File: src/rtl/mips_multicycle_control_if.sv
// Control bundle between the multicycle MIPS controller and its datapath.
// master = controller side, slave = datapath side.
interface mips_multicycle_control_if;
   logic [5:0] Opcode;
   logic [5:0] Funct;
   logic       Zero;
   logic       Overflow;
   logic       PCWrite;
   logic       PCWriteCond;
   logic       BranchNE;
   logic       IorD;
   logic       wr;
   logic       MemtoReg;
   logic       IRWrite;
   logic       RegWrite;
   logic       RegDst;
   logic       RegReset;
   logic       ALUSrcA;
   logic [1:0] ALUSrcB;
   logic [1:0] ALUOp;
   logic [1:0] PCSource;
   logic       A_load;
   logic       B_load;
   logic       ALUOut_load;
   logic       MDR_load;
   logic       EPCWrite;
   logic [7:0] Estado;

   modport master (
      input  Opcode, Funct, Zero, Overflow,
      output PCWrite, PCWriteCond, BranchNE, IorD, wr,
      output MemtoReg, IRWrite, RegWrite, RegDst, RegReset,
      output ALUSrcA, ALUSrcB, ALUOp, PCSource,
      output A_load, B_load, ALUOut_load, MDR_load, EPCWrite,
      output Estado
   );

   modport slave (
      output Opcode, Funct, Zero, Overflow,
      input  PCWrite, PCWriteCond, BranchNE, IorD, wr,
      input  MemtoReg, IRWrite, RegWrite, RegDst, RegReset,
      input  ALUSrcA, ALUSrcB, ALUOp, PCSource,
      input  A_load, B_load, ALUOut_load, MDR_load, EPCWrite,
      input  Estado
   );
endinterface

File: src/rtl/mips_multicycle_control.sv
// Moore control FSM for the multicycle MIPS datapath, with memory
// wait states and overflow / illegal-opcode traps.
module mips_multicycle_control #(
   parameter int MEM_WAIT = 1
) (
   input  logic Clk,
   input  logic reset,
   mips_multicycle_control_if.master bus
);
   typedef enum logic [3:0] {
      S_RESET  = 4'd0,
      S_FETCH  = 4'd1,
      S_DECODE = 4'd2,
      S_MEMADR = 4'd3,
      S_MEMRD  = 4'd4,
      S_MEMWB  = 4'd5,
      S_MEMWR  = 4'd6,
      S_REXEC  = 4'd7,
      S_RWB    = 4'd8,
      S_BRANCH = 4'd9,
      S_JUMP   = 4'd10,
      S_IEXEC  = 4'd11,
      S_IWB    = 4'd12,
      S_EXC    = 4'd13
   } state_t;

   localparam logic [3:0] WAIT_LAST = 4'(MEM_WAIT);

   state_t     state, state_n;
   logic [3:0] cnt, cnt_n;
   logic       ovf, ovf_n;
   logic       done;
   logic       arith_trap;
   logic       unused_zero;

   // Branch resolution (Zero ^ BranchNE) happens in the datapath.
   assign unused_zero = bus.Zero;
   assign done        = (cnt == WAIT_LAST);
   assign arith_trap  = (bus.Funct == 6'h20) || (bus.Funct == 6'h22);
   assign bus.Estado  = {4'b0000, state};

   always_ff @(posedge Clk or posedge reset) begin
      if (reset) begin
         state <= S_RESET;
         cnt   <= 4'd0;
         ovf   <= 1'b0;
      end else begin
         state <= state_n;
         cnt   <= cnt_n;
         ovf   <= ovf_n;
      end
   end

   always_comb begin
      state_n         = state;
      cnt_n           = cnt;
      ovf_n           = ovf;
      bus.PCWrite     = 1'b0;
      bus.PCWriteCond = 1'b0;
      bus.BranchNE    = 1'b0;
      bus.IorD        = 1'b0;
      bus.wr          = 1'b0;
      bus.MemtoReg    = 1'b0;
      bus.IRWrite     = 1'b0;
      bus.RegWrite    = 1'b0;
      bus.RegDst      = 1'b0;
      bus.RegReset    = 1'b0;
      bus.ALUSrcA     = 1'b0;
      bus.ALUSrcB     = 2'b00;
      bus.ALUOp       = 2'b00;
      bus.PCSource    = 2'b00;
      bus.A_load      = 1'b0;
      bus.B_load      = 1'b0;
      bus.ALUOut_load = 1'b0;
      bus.MDR_load    = 1'b0;
      bus.EPCWrite    = 1'b0;
      unique case (state)
         S_RESET: begin
            bus.RegReset = 1'b1;
            state_n      = S_FETCH;
         end
         S_FETCH: begin
            bus.ALUSrcB = 2'b01;
            if (done) begin
               bus.IRWrite = 1'b1;
               bus.PCWrite = 1'b1;
               cnt_n       = 4'd0;
               state_n     = S_DECODE;
            end else begin
               cnt_n = cnt + 4'd1;
            end
         end
         S_DECODE: begin
            bus.A_load      = 1'b1;
            bus.B_load      = 1'b1;
            bus.ALUSrcB     = 2'b11;
            bus.ALUOut_load = 1'b1;
            case (bus.Opcode)
               6'h00:        state_n = S_REXEC;
               6'h23, 6'h2B: state_n = S_MEMADR;
               6'h04, 6'h05: state_n = S_BRANCH;
               6'h02:        state_n = S_JUMP;
               6'h08:        state_n = S_IEXEC;
               default:      state_n = S_EXC;
            endcase
         end
         S_MEMADR: begin
            bus.ALUSrcA     = 1'b1;
            bus.ALUSrcB     = 2'b10;
            bus.ALUOut_load = 1'b1;
            state_n = (bus.Opcode == 6'h2B) ? S_MEMWR : S_MEMRD;
         end
         S_MEMRD: begin
            bus.IorD = 1'b1;
            if (done) begin
               bus.MDR_load = 1'b1;
               cnt_n        = 4'd0;
               state_n      = S_MEMWB;
            end else begin
               cnt_n = cnt + 4'd1;
            end
         end
         S_MEMWB: begin
            bus.MemtoReg = 1'b1;
            bus.RegWrite = 1'b1;
            state_n      = S_FETCH;
         end
         S_MEMWR: begin
            bus.IorD = 1'b1;
            bus.wr   = 1'b1;
            state_n  = S_FETCH;
         end
         S_REXEC: begin
            bus.ALUSrcA     = 1'b1;
            bus.ALUOp       = 2'b10;
            bus.ALUOut_load = 1'b1;
            ovf_n   = arith_trap & bus.Overflow;
            state_n = S_RWB;
         end
         S_IEXEC: begin
            bus.ALUSrcA     = 1'b1;
            bus.ALUSrcB     = 2'b10;
            bus.ALUOut_load = 1'b1;
            ovf_n   = bus.Overflow;
            state_n = S_IWB;
         end
         S_RWB, S_IWB: begin
            if (ovf) begin
               state_n = S_EXC;
            end else begin
               bus.RegWrite = 1'b1;
               bus.RegDst   = (state == S_RWB);
               state_n      = S_FETCH;
            end
         end
         S_BRANCH: begin
            bus.ALUSrcA     = 1'b1;
            bus.ALUOp       = 2'b01;
            bus.PCWriteCond = 1'b1;
            bus.PCSource    = 2'b01;
            bus.BranchNE    = (bus.Opcode == 6'h05);
            state_n         = S_FETCH;
         end
         S_JUMP: begin
            bus.PCWrite  = 1'b1;
            bus.PCSource = 2'b10;
            state_n      = S_FETCH;
         end
         S_EXC: begin
            bus.ALUSrcB  = 2'b01;
            bus.ALUOp    = 2'b01;
            bus.EPCWrite = 1'b1;
            bus.PCWrite  = 1'b1;
            bus.PCSource = 2'b11;
            ovf_n        = 1'b0;
            state_n      = S_FETCH;
         end
         default: state_n = S_RESET;
      endcase
   end
endmodule

File: src/flat_wrapper.sv
// flat-port wrapper written by rule: the top's interface ports become plain ports
module mips_multicycle_control_flat 
#(
   parameter int MEM_WAIT = 1
)
  (Clk, reset, bus_Opcode, bus_Funct, bus_Zero, bus_Overflow, bus_PCWrite, bus_PCWriteCond, bus_BranchNE, bus_IorD, bus_wr, bus_MemtoReg, bus_IRWrite, bus_RegWrite, bus_RegDst, bus_RegReset, bus_ALUSrcA, bus_ALUSrcB, bus_ALUOp, bus_PCSource, bus_A_load, bus_B_load, bus_ALUOut_load, bus_MDR_load, bus_EPCWrite, bus_Estado);
  mips_multicycle_control_if bus_i ();
  input  logic Clk;
  input  logic reset;
  input wire logic [$bits(bus_i.Opcode)-1:0] bus_Opcode;
  input wire logic [$bits(bus_i.Funct)-1:0] bus_Funct;
  input wire logic [$bits(bus_i.Zero)-1:0] bus_Zero;
  input wire logic [$bits(bus_i.Overflow)-1:0] bus_Overflow;
  output wire logic [$bits(bus_i.PCWrite)-1:0] bus_PCWrite;
  output wire logic [$bits(bus_i.PCWriteCond)-1:0] bus_PCWriteCond;
  output wire logic [$bits(bus_i.BranchNE)-1:0] bus_BranchNE;
  output wire logic [$bits(bus_i.IorD)-1:0] bus_IorD;
  output wire logic [$bits(bus_i.wr)-1:0] bus_wr;
  output wire logic [$bits(bus_i.MemtoReg)-1:0] bus_MemtoReg;
  output wire logic [$bits(bus_i.IRWrite)-1:0] bus_IRWrite;
  output wire logic [$bits(bus_i.RegWrite)-1:0] bus_RegWrite;
  output wire logic [$bits(bus_i.RegDst)-1:0] bus_RegDst;
  output wire logic [$bits(bus_i.RegReset)-1:0] bus_RegReset;
  output wire logic [$bits(bus_i.ALUSrcA)-1:0] bus_ALUSrcA;
  output wire logic [$bits(bus_i.ALUSrcB)-1:0] bus_ALUSrcB;
  output wire logic [$bits(bus_i.ALUOp)-1:0] bus_ALUOp;
  output wire logic [$bits(bus_i.PCSource)-1:0] bus_PCSource;
  output wire logic [$bits(bus_i.A_load)-1:0] bus_A_load;
  output wire logic [$bits(bus_i.B_load)-1:0] bus_B_load;
  output wire logic [$bits(bus_i.ALUOut_load)-1:0] bus_ALUOut_load;
  output wire logic [$bits(bus_i.MDR_load)-1:0] bus_MDR_load;
  output wire logic [$bits(bus_i.EPCWrite)-1:0] bus_EPCWrite;
  output wire logic [$bits(bus_i.Estado)-1:0] bus_Estado;
  assign bus_i.Opcode = bus_Opcode;
  assign bus_i.Funct = bus_Funct;
  assign bus_i.Zero = bus_Zero;
  assign bus_i.Overflow = bus_Overflow;
  assign bus_PCWrite = bus_i.PCWrite;
  assign bus_PCWriteCond = bus_i.PCWriteCond;
  assign bus_BranchNE = bus_i.BranchNE;
  assign bus_IorD = bus_i.IorD;
  assign bus_wr = bus_i.wr;
  assign bus_MemtoReg = bus_i.MemtoReg;
  assign bus_IRWrite = bus_i.IRWrite;
  assign bus_RegWrite = bus_i.RegWrite;
  assign bus_RegDst = bus_i.RegDst;
  assign bus_RegReset = bus_i.RegReset;
  assign bus_ALUSrcA = bus_i.ALUSrcA;
  assign bus_ALUSrcB = bus_i.ALUSrcB;
  assign bus_ALUOp = bus_i.ALUOp;
  assign bus_PCSource = bus_i.PCSource;
  assign bus_A_load = bus_i.A_load;
  assign bus_B_load = bus_i.B_load;
  assign bus_ALUOut_load = bus_i.ALUOut_load;
  assign bus_MDR_load = bus_i.MDR_load;
  assign bus_EPCWrite = bus_i.EPCWrite;
  assign bus_Estado = bus_i.Estado;
  mips_multicycle_control #(.MEM_WAIT(MEM_WAIT)) u_core (.Clk(Clk), .reset(reset), .bus(bus_i));
endmodule
File: config.mk
export PLATFORM = asap7
export DESIGN_NAME = mips_multicycle_control_flat
export DESIGN_NICKNAME = d
export VERILOG_FILES = /design/src/rtl/mips_multicycle_control_if.sv /design/src/rtl/mips_multicycle_control.sv /design/src/flat_wrapper.sv
export SDC_FILE = /design/constraint.sdc
export NUM_CORES = 1
export LEC_CHECK = 0
export ABC_CLOCK_PERIOD_IN_PS = 464
export BUFFER_PORTS_ARGS = -buffer_cell BUFx2_ASAP7_75t_R
export CORE_MARGIN = 1.5
export CORE_UTILIZATION = 40
export CORNER = WC
export CTS_BUF_LIST = BUFx8_ASAP7_75t_R
export DETAILED_ROUTE_END_ITERATION = 8
export GPL_ROUTABILITY_DRIVEN = 0
export HOLD_SLACK_MARGIN = 2.0
export PLACE_DENSITY = 0.78
export SETUP_SLACK_MARGIN = 50.0
export SLEW_MARGIN = 20
export SYNTH_ARGS = -nofsm -noshare
export SYNTH_HDL_FRONTEND = slang
export SYNTH_SLANG_ARGS = --single-unit
File: constraint.sdc
# times in ps, capacitances in fF
create_clock -name Clk -period 464 [get_ports Clk]
set_clock_uncertainty 15 [all_clocks]
set_input_delay 23.2 -clock Clk [delete_from_list [all_inputs] [get_ports Clk]]
set_output_delay 23.2 -clock Clk [all_outputs]
set_load 0.5 [all_outputs]
; Word level (Yosys, flattened, before mapping)
; Index checks and enable logic that the tools add are counted.
[word_totals]
register_bits = 9
word_cells = 75
input_bits = 16
output_inout_bits = 30
[op_classes]
eq_ne = 24
mux = 29
bitwise_logic = 1
n_addsub = 1
reduce_logical = 17
[ops]
columns = cell, n
row1 = $pmux 4 s8, 1
row2 = $eq 4x4->1 const B, 6
row3 = $eq 6x6->1 const B, 4
row4 = $pmux 4 s5, 1
row5 = $reduce_or 2->1, 9
row6 = $eq 4x3->1 const B, 4
row7 = $mux 1, 16
row8 = $mux 4, 4
row9 = $eq 6x3->1 const B, 2
row10 = $pmux 2 s3, 2
row11 = $eq 4x1->1 const B, 2
row12 = $eq 4x2->1 const B, 2
row13 = $reduce_or 4->1, 2
row14 = $eq 6x2->1 const B, 1
row15 = $eq 6x4->1 const B, 1
row16 = $logic_not 6->1, 1
row17 = $reduce_or 6->1, 1
row18 = $add 4x1->4 const B, 1
row19 = $logic_not 4->1, 1
row20 = $ne 2x1->1 const B, 2
row21 = $pmux 1 s2, 2
row22 = $pmux 2 s2, 1
row23 = $pmux 1 s3, 1
row24 = $reduce_bool 3->1, 1
row25 = other kinds (4), 4

; Logic depth before layout (Yosys ltp)
; Gate-level depths: netlist (run 1).
[depth]
depth_word = 4
ltp_mapped = 6
depth_no_buf = 5

; Least setup slack after synthesis (run 1)
; OpenSTA, ideal clock, no wires.
[synth_path]
kind = reg-to-reg
from = register u_core.state[2]
to = register u_core.cnt[3]
setup_time_ps = 38.0
setup_slack_ps = 82.3
required_time_ps = 411.0
period_less_slack_ps = 381.7
path_stages_with_launch = 7
arrival_time_ps = 328.8
path_cell_list = DFFASRHQNx1 > BUFx4f > XNOR2x1 > OR3x1 > OR3x1 > OR2x2 > XOR2x1
[synth_via]
elab_chain_len = 2
[synth_lines]
columns = item, line
row1 = start: declaration, mips_multicycle_control.sv:29  ; state_t state, state_n;
row2 = start signal: assignment, mips_multicycle_control.sv:48  ; state <= state_n;
row3 = $eq 4x1->1 / $eq 4x3->1 (equally long branches), mips_multicycle_control.sv:77  ; unique case (state)
row4 = $reduce_or 2->1 (no source line) *, n/a
row5 = end signal: assignment, mips_multicycle_control.sv:49  ; cnt <= cnt_n;
row6 = end: declaration, mips_multicycle_control.sv:30  ; logic [3:0] cnt, cnt_n;
; Mark *: on every way between the ends. The rest lies on a longest branch, timed or not.
; A chain may end at the register's enable or synchronous reset.

; Final worst setup path (run 1)
[layout_path]
from = register u_core.state[0]
to = output port bus_PCWrite
[layout_via]
elab_chain_len = 3
[layout_lines]
columns = item, line
row1 = $eq 4x4->1, mips_multicycle_control.sv:77
row2 = $reduce_or 2->1 (no source line), n/a
row3 = $pmux 1 s2 *, mips_multicycle_control.sv:77
row4 = end: declaration, flat_wrapper.sv:14  ; output wire logic [$bits(bus_i.PCWrite)-1:0] bus_PCWrite;
; Marked as above.

==> run_results.csv, run 1 <==
group,metric,value,unit
global_routing,grt_max_degree,18,
cells_and_area,layout_commonest_cell,"BUFx2",
sta,hold_slack,1.24,ps
clocking,cts_tree,"done",
sta,setup_tns,0,ps
global_routing,grt_pass1_vias,1173,
yosys,yosysWarnings,1,
yosys,syn_area,13.8,sq um
drt,vias,1253,
die,pin_count,46,
sta,fmax,2.44,GHz
cells_and_area,multi_input_area,8.34,sq um
die,rows,21,
setup_path,critPathKind,"reg2out",
clocking,cts_root_buf,"BUFx8",
global_routing,grt_usage,0.0518,
cells_and_area,syn_to_final_growth,36.6,%
yosys,synth_area_leader_cell,"DFFASRHQNx1",
clocking,cts_max_path_buffers,2,
cells_and_area,final_cell_mix,"BUFx2 (48), AND3x1 (11), INVx1 (10), DFFASRHQNx1 (9), TIEHIx1 (9)",
drt,drc,0,
clocking,clk_latency,59,ps
sta,maxSlewViolCount,0,
sta,setup_slack,54.8,ps
die,start_util,0.417,
run,maxCapViolCount,0,
die,die-area,78.7,sq um
drt,antenna_left,0,
yosys,synthDistinctLibCells,37,
global_routing,overflow,0,
yosys,async_flop_share,1.00,
clocking,numCtsBuffers,3,
setup_path,r2r_end,"u_core.cnt[3]",
drt,wl_per_cell,1.57,microns
cells_and_area,final_nets,189,
drt,drt-initial-drc-count,63,
drt,m3WireLength,162,microns
drt,wl_m4,32,microns
setup_path,worstSetupStartpointType,"flop",
sta,rsz0062_at_grt,"yes",
global_routing,grt_pass1_wl,526,microns
die,dieHeight,8.87,microns
setup_path,r2r_start,"u_core.state[0]",
drt,drt-m2-wl,111,microns
die,die_w,8.87,microns
sta,finalCritPeriodShare,0.882,
place,pre_cts_slack,72.7,ps
cells_and_area,n_antenna_cell,0,
pwr,vdd_drop_max,6.40,mV
yosys,syn_area_per_cell,0.115,sq um
pwr,power.density,11400,nW/um^2
yosys,synth_area_leaders,"DFFASRHQNx1 (25%), AND3x1 (7.0%), BUFx2 (6.3%), AND2x2 (4.4%), AO21x1 (4.4%)",
setup_path,crit_path_max_fanout,6,
yosys,netlist.area_leader.share,0.247,
sta,maxSlewHeadroom,0.644,
die,placeableCoreArea,33.1,sq um
setup_path,cp.required,426,ps
run_status,status,"complete, no violations",
place,dp_hpwl,268,microns
setup_path,r2r_slack,58,ps
clocking,cts.sinks,9,
sta,worst_pin_slew,114,ps
pwr,p_leak,225,nW
cells_and_area,seqCellArea,3.41,sq um
cells_and_area,fillers,188,
yosys,ys_seq_area_frac,0.247,
yosys,yosys_register_bits,9,
yosys,synthCells,120,
sta,finalCriticalPeriod,409,ps
drt,first_pass_iters,2,
drt,drt-total-wl,337,microns
drt,viasPerCell,5.86,
place,port_buffers,39,
yosys,synth_ff_type,"DFFASRHQNx1",
clocking,path_clk_slew,16,ps
clocking,htreeDepth,1,
setup_path,r2r_cells,6,
setup_path,cp-end-kind,"primary output",
worst_hold_path,hold_path_class,"in2async",
sta,setup_viol,0,
setup_path,arrival,371,ps
cells_and_area,drive_gt1_frac,0.512,
sta,hold_viol,0,
## how the worst max path moves through the flow
stage / startpoint / endpoint / slack, ps / cells past startpoint
2_1_floorplan: u_core.state[2] / u_core.cnt[3] / 82 / 6
3_3_place_gp: u_core.state[0] / bus_PCWrite / 76 / 6
3_5_place_dp: u_core.state[2] / u_core.cnt[3] / 73 / 5
4_1_cts: u_core.cnt[0] / bus_PCWrite / 49 / 5
5_1_grt: u_core.state[0] / bus_PCWrite / 47 / 6
6_report: u_core.state[0] / bus_PCWrite / 55 / 6
## metal layers
| metal | up-vias | part of all wire | global-route usage |
|---|---|---|---|
| M7 | - | 0 | 0 |
| M6 | 0 | 0 | 0 |
| M5 | 0 | 0.092 | 0.0356 |
| M4 | 32 | 0.095 | 0.0162 |
| M3 | 86 | 0.48 | 0.0976 |
| M2 | 647 | 0.33 | 0.106 |
| M1 | 488 | - | - |
## synthesized netlist by cell type, drive strengths merged (2+ instances only)
master and instances:
AND2 7, AND3 11, AND4 4, AO21 7, AOI21 2, BUF 16
DFFASRHQN 9, INV 14, NAND2 5, NOR2 6, OA21 6, OAI22 2
OR2 5, OR3 5, OR5 2, XNOR2 3, XOR2 3
## power by group
part           internal (mW)  switching, mW  leakage (nW)
logic                 0.0803         0.0692           194
clock network         0.0174        0.00683          10.3
registers             0.0315        0.00866          20.6
## state kept, by name, summed over array words and instances, names as in the netlist
| name | count |
|---|---|
| u_core.cnt | 4 |
| u_core.ovf | 1 |
| u_core.state | 4 |
## critical path, stage by stage (launching register included)
cell,delay [ps]
DFFASRHQNx1,104
BUFx6f,44
INVx3,19
AND2x2,36
AND4x2,54
OR2x2,30
BUFx2,24
## area by class of cell
| type | instances | area share |
|---|---|---|
| Tie cell | 13 | 0.0302 |
| Multi-Input combinational cell | 79 | 0.443 |
| Clock inverter | 1 | 0.00232 |
| Inverter | 14 | 0.0372 |
| Tap cell | 42 | 0.0650 |
| Timing Repair Buffer | 53 | 0.214 |
| Sequential cell | 9 | 0.181 |
| Clock buffer | 3 | 0.0279 |
## kinds of logic (layout without fill, tap and decap cells)
group	count (synthesis)	count (layout)	share of synthesized area
flip-flops	9	9	0.247
XOR/XNOR	6	6	0.0719
other	2	13	0.00634
buffers and inverters	30	71	0.144
AO/OA/AOI/OAI	25	25	0.208
AND/OR/NAND/NOR	48	48	0.322
## what timing repair did
action,CTS,global route
pin swaps,0,1
hold buffers,1,0
gates resized for setup,9,2
endpoints found under the hold margin,9,0
endpoints found under the setup margin,8,3
cloned,0,1
setup buffers,2,5
## through the flow
step | cells | instance area, sq um | util | power, mW
floorplan | 131 | 14.3 | - | 0.151
global placement | 201 | 17.4 | 0.526 | 0.175
detailed placement | 201 | 17.4 | 0.526 | 0.177
CTS | 208 | 18.4 | 0.555 | 0.208
global route | 214 | 18.8 | 0.570 | 0.223
finish | 214 | 18.8 | 0.570 | 0.214
Power figures use the tool's default switching activity.
==> inputs of run 2 (changes only) <==
--- a/config.mk
+++ b/config.mk
@@ -13,2 +13,3 @@
 export CTS_BUF_LIST = BUFx8_ASAP7_75t_R
+export CTS_CLUSTER_SIZE = 40
 export DETAILED_ROUTE_END_ITERATION = 8
@@ -18,3 +19,3 @@
 export SETUP_SLACK_MARGIN = 50.0
-export SLEW_MARGIN = 20
+export SLEW_MARGIN = 5
 export SYNTH_ARGS = -nofsm -noshare
==> constraint.sdc (replaced) <==
# times in ps, capacitances in fF
create_clock -name Clk -period 464 [get_ports Clk]
set_clock_uncertainty 15 [all_clocks]
set_input_delay 0 -clock Clk [delete_from_list [all_inputs] [get_ports Clk]]
set_output_delay 0 -clock Clk [all_outputs]
set_load 0.5 [all_outputs]
==> run 2 against run 1 <==
  * Sequential share of layout area is 0.50 points higher
  * Core utilization decreased by 1.5 points
  * Via count down 3.0%
  * Critical endpoint unchanged
  * Clock power is 2% lower
  * Power decreased by 4.0%
  * Largest power group unchanged
==> run_results.csv, run 2 (synthesis results as in run 1) <==
group,metric,value,unit
sta,setup_viol,0,
run_status,status,"complete, no violations",
global_routing,grt_pass1_vias,1205,
cells_and_area,fillers,197,
setup_path,arrival,387,ps
drt,vias,1216,
die,die-area,78.7,sq um
die,dieHeight,8.87,microns
clocking,path_clk_slew,16,ps
sta,worst_pin_slew,116,ps
sta,maxSlewHeadroom,0.638,
drt,antenna_left,0,
cells_and_area,utilization,0.554,
global_routing,grt_max_degree,18,
place,dp.cells,200,
clocking,numCtsBuffers,3,
sta,fmax,2.49,GHz
cells_and_area,largestRegisters,"u_core.cnt x4, u_core.state x4, u_core.ovf x1",
place,port_buffers,39,
cells_and_area,final_nets,183,
sta,setup_tns,0,ps
setup_path,cp_cell_sequence,"INVx1, AND4x1, AND4x2, OR2x2, BUFx2",
setup_path,cp-end-kind,"primary output",
cells_and_area,n_antenna_cell,0,
setup_path,r2r_cells,6,
run,maxCapViolCount,0,
worst_hold_path,hold_path_class,"in2async",
drt,first_pass_iters,2,
clocking,clk_latency,59,ps
clocking,cts_tree,"done",
pwr,vdd_drop_max,6.19,mV
die,die_w,8.87,microns
die,placeableCoreArea,33.1,sq um
cells_and_area,layout_commonest_cell,"BUFx2",
setup_path,worstSetupStartpointType,"flop",
setup_path,crit_path_max_fanout,4,
die,pin_count,46,
global_routing,grt_usage,0.0514,
clocking,cts.sinks,9,
cells_and_area,drive_gt1_frac,0.482,
sta,maxSlewViolCount,0,
drt,drt-total-wl,331,microns
sta,finalCriticalPeriod,402,ps
clocking,htreeDepth,1,
drt,wl_per_cell,1.59,microns
global_routing,grt_pass1_wl,532,microns
die,rows,21,
sta,finalCritPeriodShare,0.865,
setup_path,cpMaxStageDelayCell,"DFFASRHQNx1",
cells_and_area,instances_no_fill,208,
die,start_util,0.417,
setup_path,r2r_start,"u_core.state[0]",
cells_and_area,syn_to_final_growth,32.9,%
clocking,cts_max_path_buffers,2,
sta,hold_viol,0,
setup_path,critPathKind,"reg2out",
setup_path,cp.required,449,ps
clocking,cts_root_buf,"BUFx8",
place,dp_hpwl,272,microns
drt,drc,0,
setup_path,r2r_slack,66,ps
drt,drt-initial-drc-count,33,
sta,hold_slack,5.47,ps
sta,rsz0062_at_grt,"no",
setup_path,max_stage_delay,101,ps
setup_path,r2r_end,"u_core.state[2]",
pwr,power.density,11200,nW/um^2
drt,viasPerCell,5.85,
pwr,p_leak,216,nW
cells_and_area,final_cell_mix,"BUFx2 (42), INVx1 (11), AND3x1 (11), DFFASRHQNx1 (9), TIEHIx1 (9)",
global_routing,overflow,0,
## run 2: cell types whose count changed in the layout (fill, tap and decap cells not counted)
| cell | before | now |
|---|---|---|
| AND4x2 | 3 | 2 |
| INVx3 | 1 | 0 |
| BUFx3 | 3 | 4 |
| BUFx4f | 1 | 0 |
| AND4x1 | 1 | 2 |
| INVx1 | 10 | 11 |
| BUFx2 | 48 | 42 |
## run 2: repair_timing
item	4_1_cts	5_1_grt
hold buffers	2	0
endpoints found under the setup margin	3	2
pin swaps	0	0
setup buffers	0	2
resized for setup	4	2
cloned	0	0
hold endpoints to repair	9	0
## run 2: final cells by class
type                    count  area [sq um]  area share
clock buffers               3         0.525      0.0286
clock inverters             1        0.0437     0.00239
inverters                  14         0.671      0.0366
multi-input cells          79          8.33       0.454
flip-flops and latches      9          3.41       0.186
well taps                  42          1.22      0.0668
tie cells                  13         0.569      0.0310
repair buffers             47          3.56       0.194
## run 2: how the worst max path moves through the flow
stage	from	end	slack (ps)	cells after the start
2_1_floorplan	u_core.state[2]	u_core.cnt[3]	82	6
3_3_place_gp	u_core.state[2]	u_core.cnt[3]	78	5
3_5_place_dp	u_core.state[2]	u_core.cnt[3]	72	5
4_1_cts	u_core.state[1]	bus_ALUOut_load	55	5
5_1_grt	u_core.cnt[0]	bus_PCWrite	53	5
6_report	u_core.cnt[0]	bus_PCWrite	62	5
## run 2: worst max-delay path: cells and delay by family (launching register included)
kind	cells	cell delay, ps
AND/OR/NAND/NOR	3	161
flip-flops	1	101
buffers and inverters	2	64
## run 2: report_power, final
group          switching [mW]  internal [mW]  total, mW
registers             0.00906         0.0315     0.0406
clock network         0.00642         0.0174     0.0238
logic                  0.0665         0.0746      0.141
total                  0.0819          0.124      0.206
## run 2: per-stage QoR
step / total power [mW] / worst slack [ps] / area, sq um
6_report: 0.206 / 62.5 / 18.3
5_1_grt: 0.215 / 53.2 / 18.3
4_1_cts: 0.204 / 54.8 / 18.1
3_5_place_dp: 0.177 / 72.5 / 17.3
3_3_place_gp: 0.175 / 77.9 / 17.3
2_1_floorplan: 0.151 / 82.3 / 14.3
## run 2: metal layers
layer / GRT usage / vias to the layer above / wire (microns)
M3: 0.107 / 74 / 165
M1: - / 476 / -
M4: 0.0220 / 27 / 29
M2: 0.0990 / 639 / 111
M5: 0.0226 / 0 / 24
M6: 0 / 0 / 0
M7: 0 / - / 0
==> inputs of run 3 (changes only) <==
- CELL_PAD_IN_SITES_DETAIL_PLACEMENT: unset -> 1
- CELL_PAD_IN_SITES_GLOBAL_PLACEMENT: unset -> 1
- CORE_UTILIZATION: 40 -> 37
- PLACE_DENSITY: 0.78 -> 0.92
==> run 3 against run 2 <==
  * Global-route usage is 0.20 points higher
  * Power up 0.94%
  * Clock-buffer cell count did not move
  * Largest cell class unchanged
  * Non-clock buffer count rose by 2
  * Sequential power hardly changed
  * Critical path type is now reg2reg
  * Hold slack got worse by 0.68 ps
  * Critical path depth up 1
  * Combinational power is essentially flat
  * Fmax decreased by 0.53%
  * Final cell count grew 1.9%
  * Core utilization decreased by 3.8 points
==> run_results.csv, run 3 (synthesis results as in run 1) <==
group,metric,value,unit
sta,finalCriticalPeriod,404,ps
die,die_w,9.11,microns
clocking,cts_tree,"done",
global_routing,grt_pass1_wl,551,microns
setup_path,worstSetupStartpointType,"flop",
setup_path,cp.required,477,ps
clocking,cts_root_buf,"BUFx8",
setup_path,arrival,416,ps
clocking,numCtsBuffers,3,
pwr,vdd_drop_max,2.78,mV
cells_and_area,n_antenna_cell,0,
cells_and_area,utilization,0.516,
cells_and_area,syn_to_final_growth,34.5,%
clocking,cts.sinks,9,
sta,fmax,2.48,GHz
sta,setup_slack,60.4,ps
die,rows,22,
cells_and_area,drive_gt1_frac,0.500,
drt,drc,0,
clocking,htreeDepth,1,
drt,drt-total-wl,354,microns
sta,maxSlewHeadroom,0.640,
die,pin_count,46,
drt,wl_per_cell,1.67,microns
setup_path,crit_path_max_fanout,5,
setup_path,crit_top_cell,"OR3x1",
cells_and_area,largestRegisters,"u_core.cnt x4, u_core.state x4, u_core.ovf x1",
drt,first_pass_iters,2,
setup_path,critPathKind,"reg2reg",
cells_and_area,fillers,282,
setup_path,max_stage_delay,98,ps
global_routing,grt_pass1_vias,1201,
cells_and_area,instances_no_fill,212,
setup_path,cpMaxStageDelayCell,"DFFASRHQNx1",
pwr,power.density,11200,nW/um^2
global_routing,overflow,0,
sta,finalCritPeriodShare,0.870,
place,pre_cts_slack,74.6,ps
sta,rsz0062_at_grt,"no",
cells_and_area,final_nets,185,
global_routing,grt_max_degree,18,
place,dpl_cell_area,17.5,sq um
setup_path,cp_cell_sequence,"BUFx2, XNOR2x1, OR3x1, OR3x1, OR2x2, XOR2x1",
sta,maxSlewViolCount,0,
pwr,fin_total_pwr,0.208,mW
sta,hold_slack,4.79,ps
die,dieHeight,9.11,microns
drt,antenna_left,0,
pwr,p_leak,220,nW
place,port_buffers,39,
die,placeableCoreArea,35.9,sq um
run,maxCapViolCount,0,
drt,vias,1229,
setup_path,cp-end-kind,"flop",
place,dp.cells,203,
clocking,path_clk_slew,16,ps
sta,worst_pin_slew,115,ps
clocking,cts_max_path_buffers,2,
clocking,clk_latency,59,ps
run_status,status,"complete, no violations",
drt,viasPerCell,5.80,
place,dp_hpwl,291,microns
die,start_util,0.384,
sta,hold_viol,0,
sta,setup_tns,0,ps
die,die-area,82.9,sq um
sta,setup_viol,0,
cells_and_area,final_cell_mix,"BUFx2 (46), AND3x1 (11), INVx1 (10), DFFASRHQNx1 (9), TIEHIx1 (9)",
worst_hold_path,hold_path_class,"in2async",
global_routing,grt_usage,0.0534,
cells_and_area,finalInstanceArea,18.5,sq um
cells_and_area,layout_commonest_cell,"BUFx2",
drt,drt-initial-drc-count,20,
-- run 3: cell types whose count changed in the layout (fill, tap and decap cells not counted), sizes merged --
cell | before | now
BUF | 50 | 52
-- run 3: power breakdown --
group | switching (mW) | internal, mW
logic | 0.0673 | 0.0753
clock network | 0.00662 | 0.0174
registers | 0.00928 | 0.0315
-- run 3: worst paths after layout --
kind / startpoint / to / slack (ps) / cells past startpoint
setup / recovery: u_core.state[0] / u_core.cnt[3] / 60 / 6
hold / removal: reset / u_core.cnt[3] / 5 / 4
setup reg to reg: u_core.state[0] / u_core.cnt[3] / 60 / 6
hold reg to reg: u_core.cnt[3] / u_core.cnt[3] / 75 / 1
max in group asynchronous: reset / u_core.state[0] / 402 / 4
min in group Clk: bus_Funct[2] / u_core.ovf / 8 / 4
-- run 3: final cells by class --
class,count,area (sq um),area share
clock inverters,1,0.0437,0.00236
well taps,44,1.28,0.0692
flip-flops and latches,9,3.41,0.184
tie cells,13,0.569,0.0307
inverters,14,0.700,0.0377
repair buffers,49,3.67,0.198
clock buffers,3,0.525,0.0283
multi-input cells,79,8.34,0.450
-- run 3: worst max-delay path: cells and delay by family (launching register included) --
kind | cells | cell delay [ps]
AND/OR/NAND/NOR | 3 | 169
XOR/XNOR | 2 | 47
flip-flops | 1 | 98
buffers and inverters | 1 | 43
-- run 3: what timing repair did --
action                                  CTS  global route
hold buffers                              2             0
setup buffers                             1             2
hold endpoints to repair                  9             0
endpoints found under the setup margin    3             3
gates resized for setup                   2             7
-- run 3: per-layer routing --
| layer | GRT usage | up-vias | routed length, microns |
|---|---|---|---|
| M6 | 0 | 0 | 0 |
| M3 | 0.113 | 72 | 184 |
| M1 | - | 480 | - |
| M5 | 0.0223 | 0 | 21 |
| M7 | 0 | - | 0 |
| M4 | 0.0276 | 30 | 37 |
| M2 | 0.0972 | 647 | 110 |
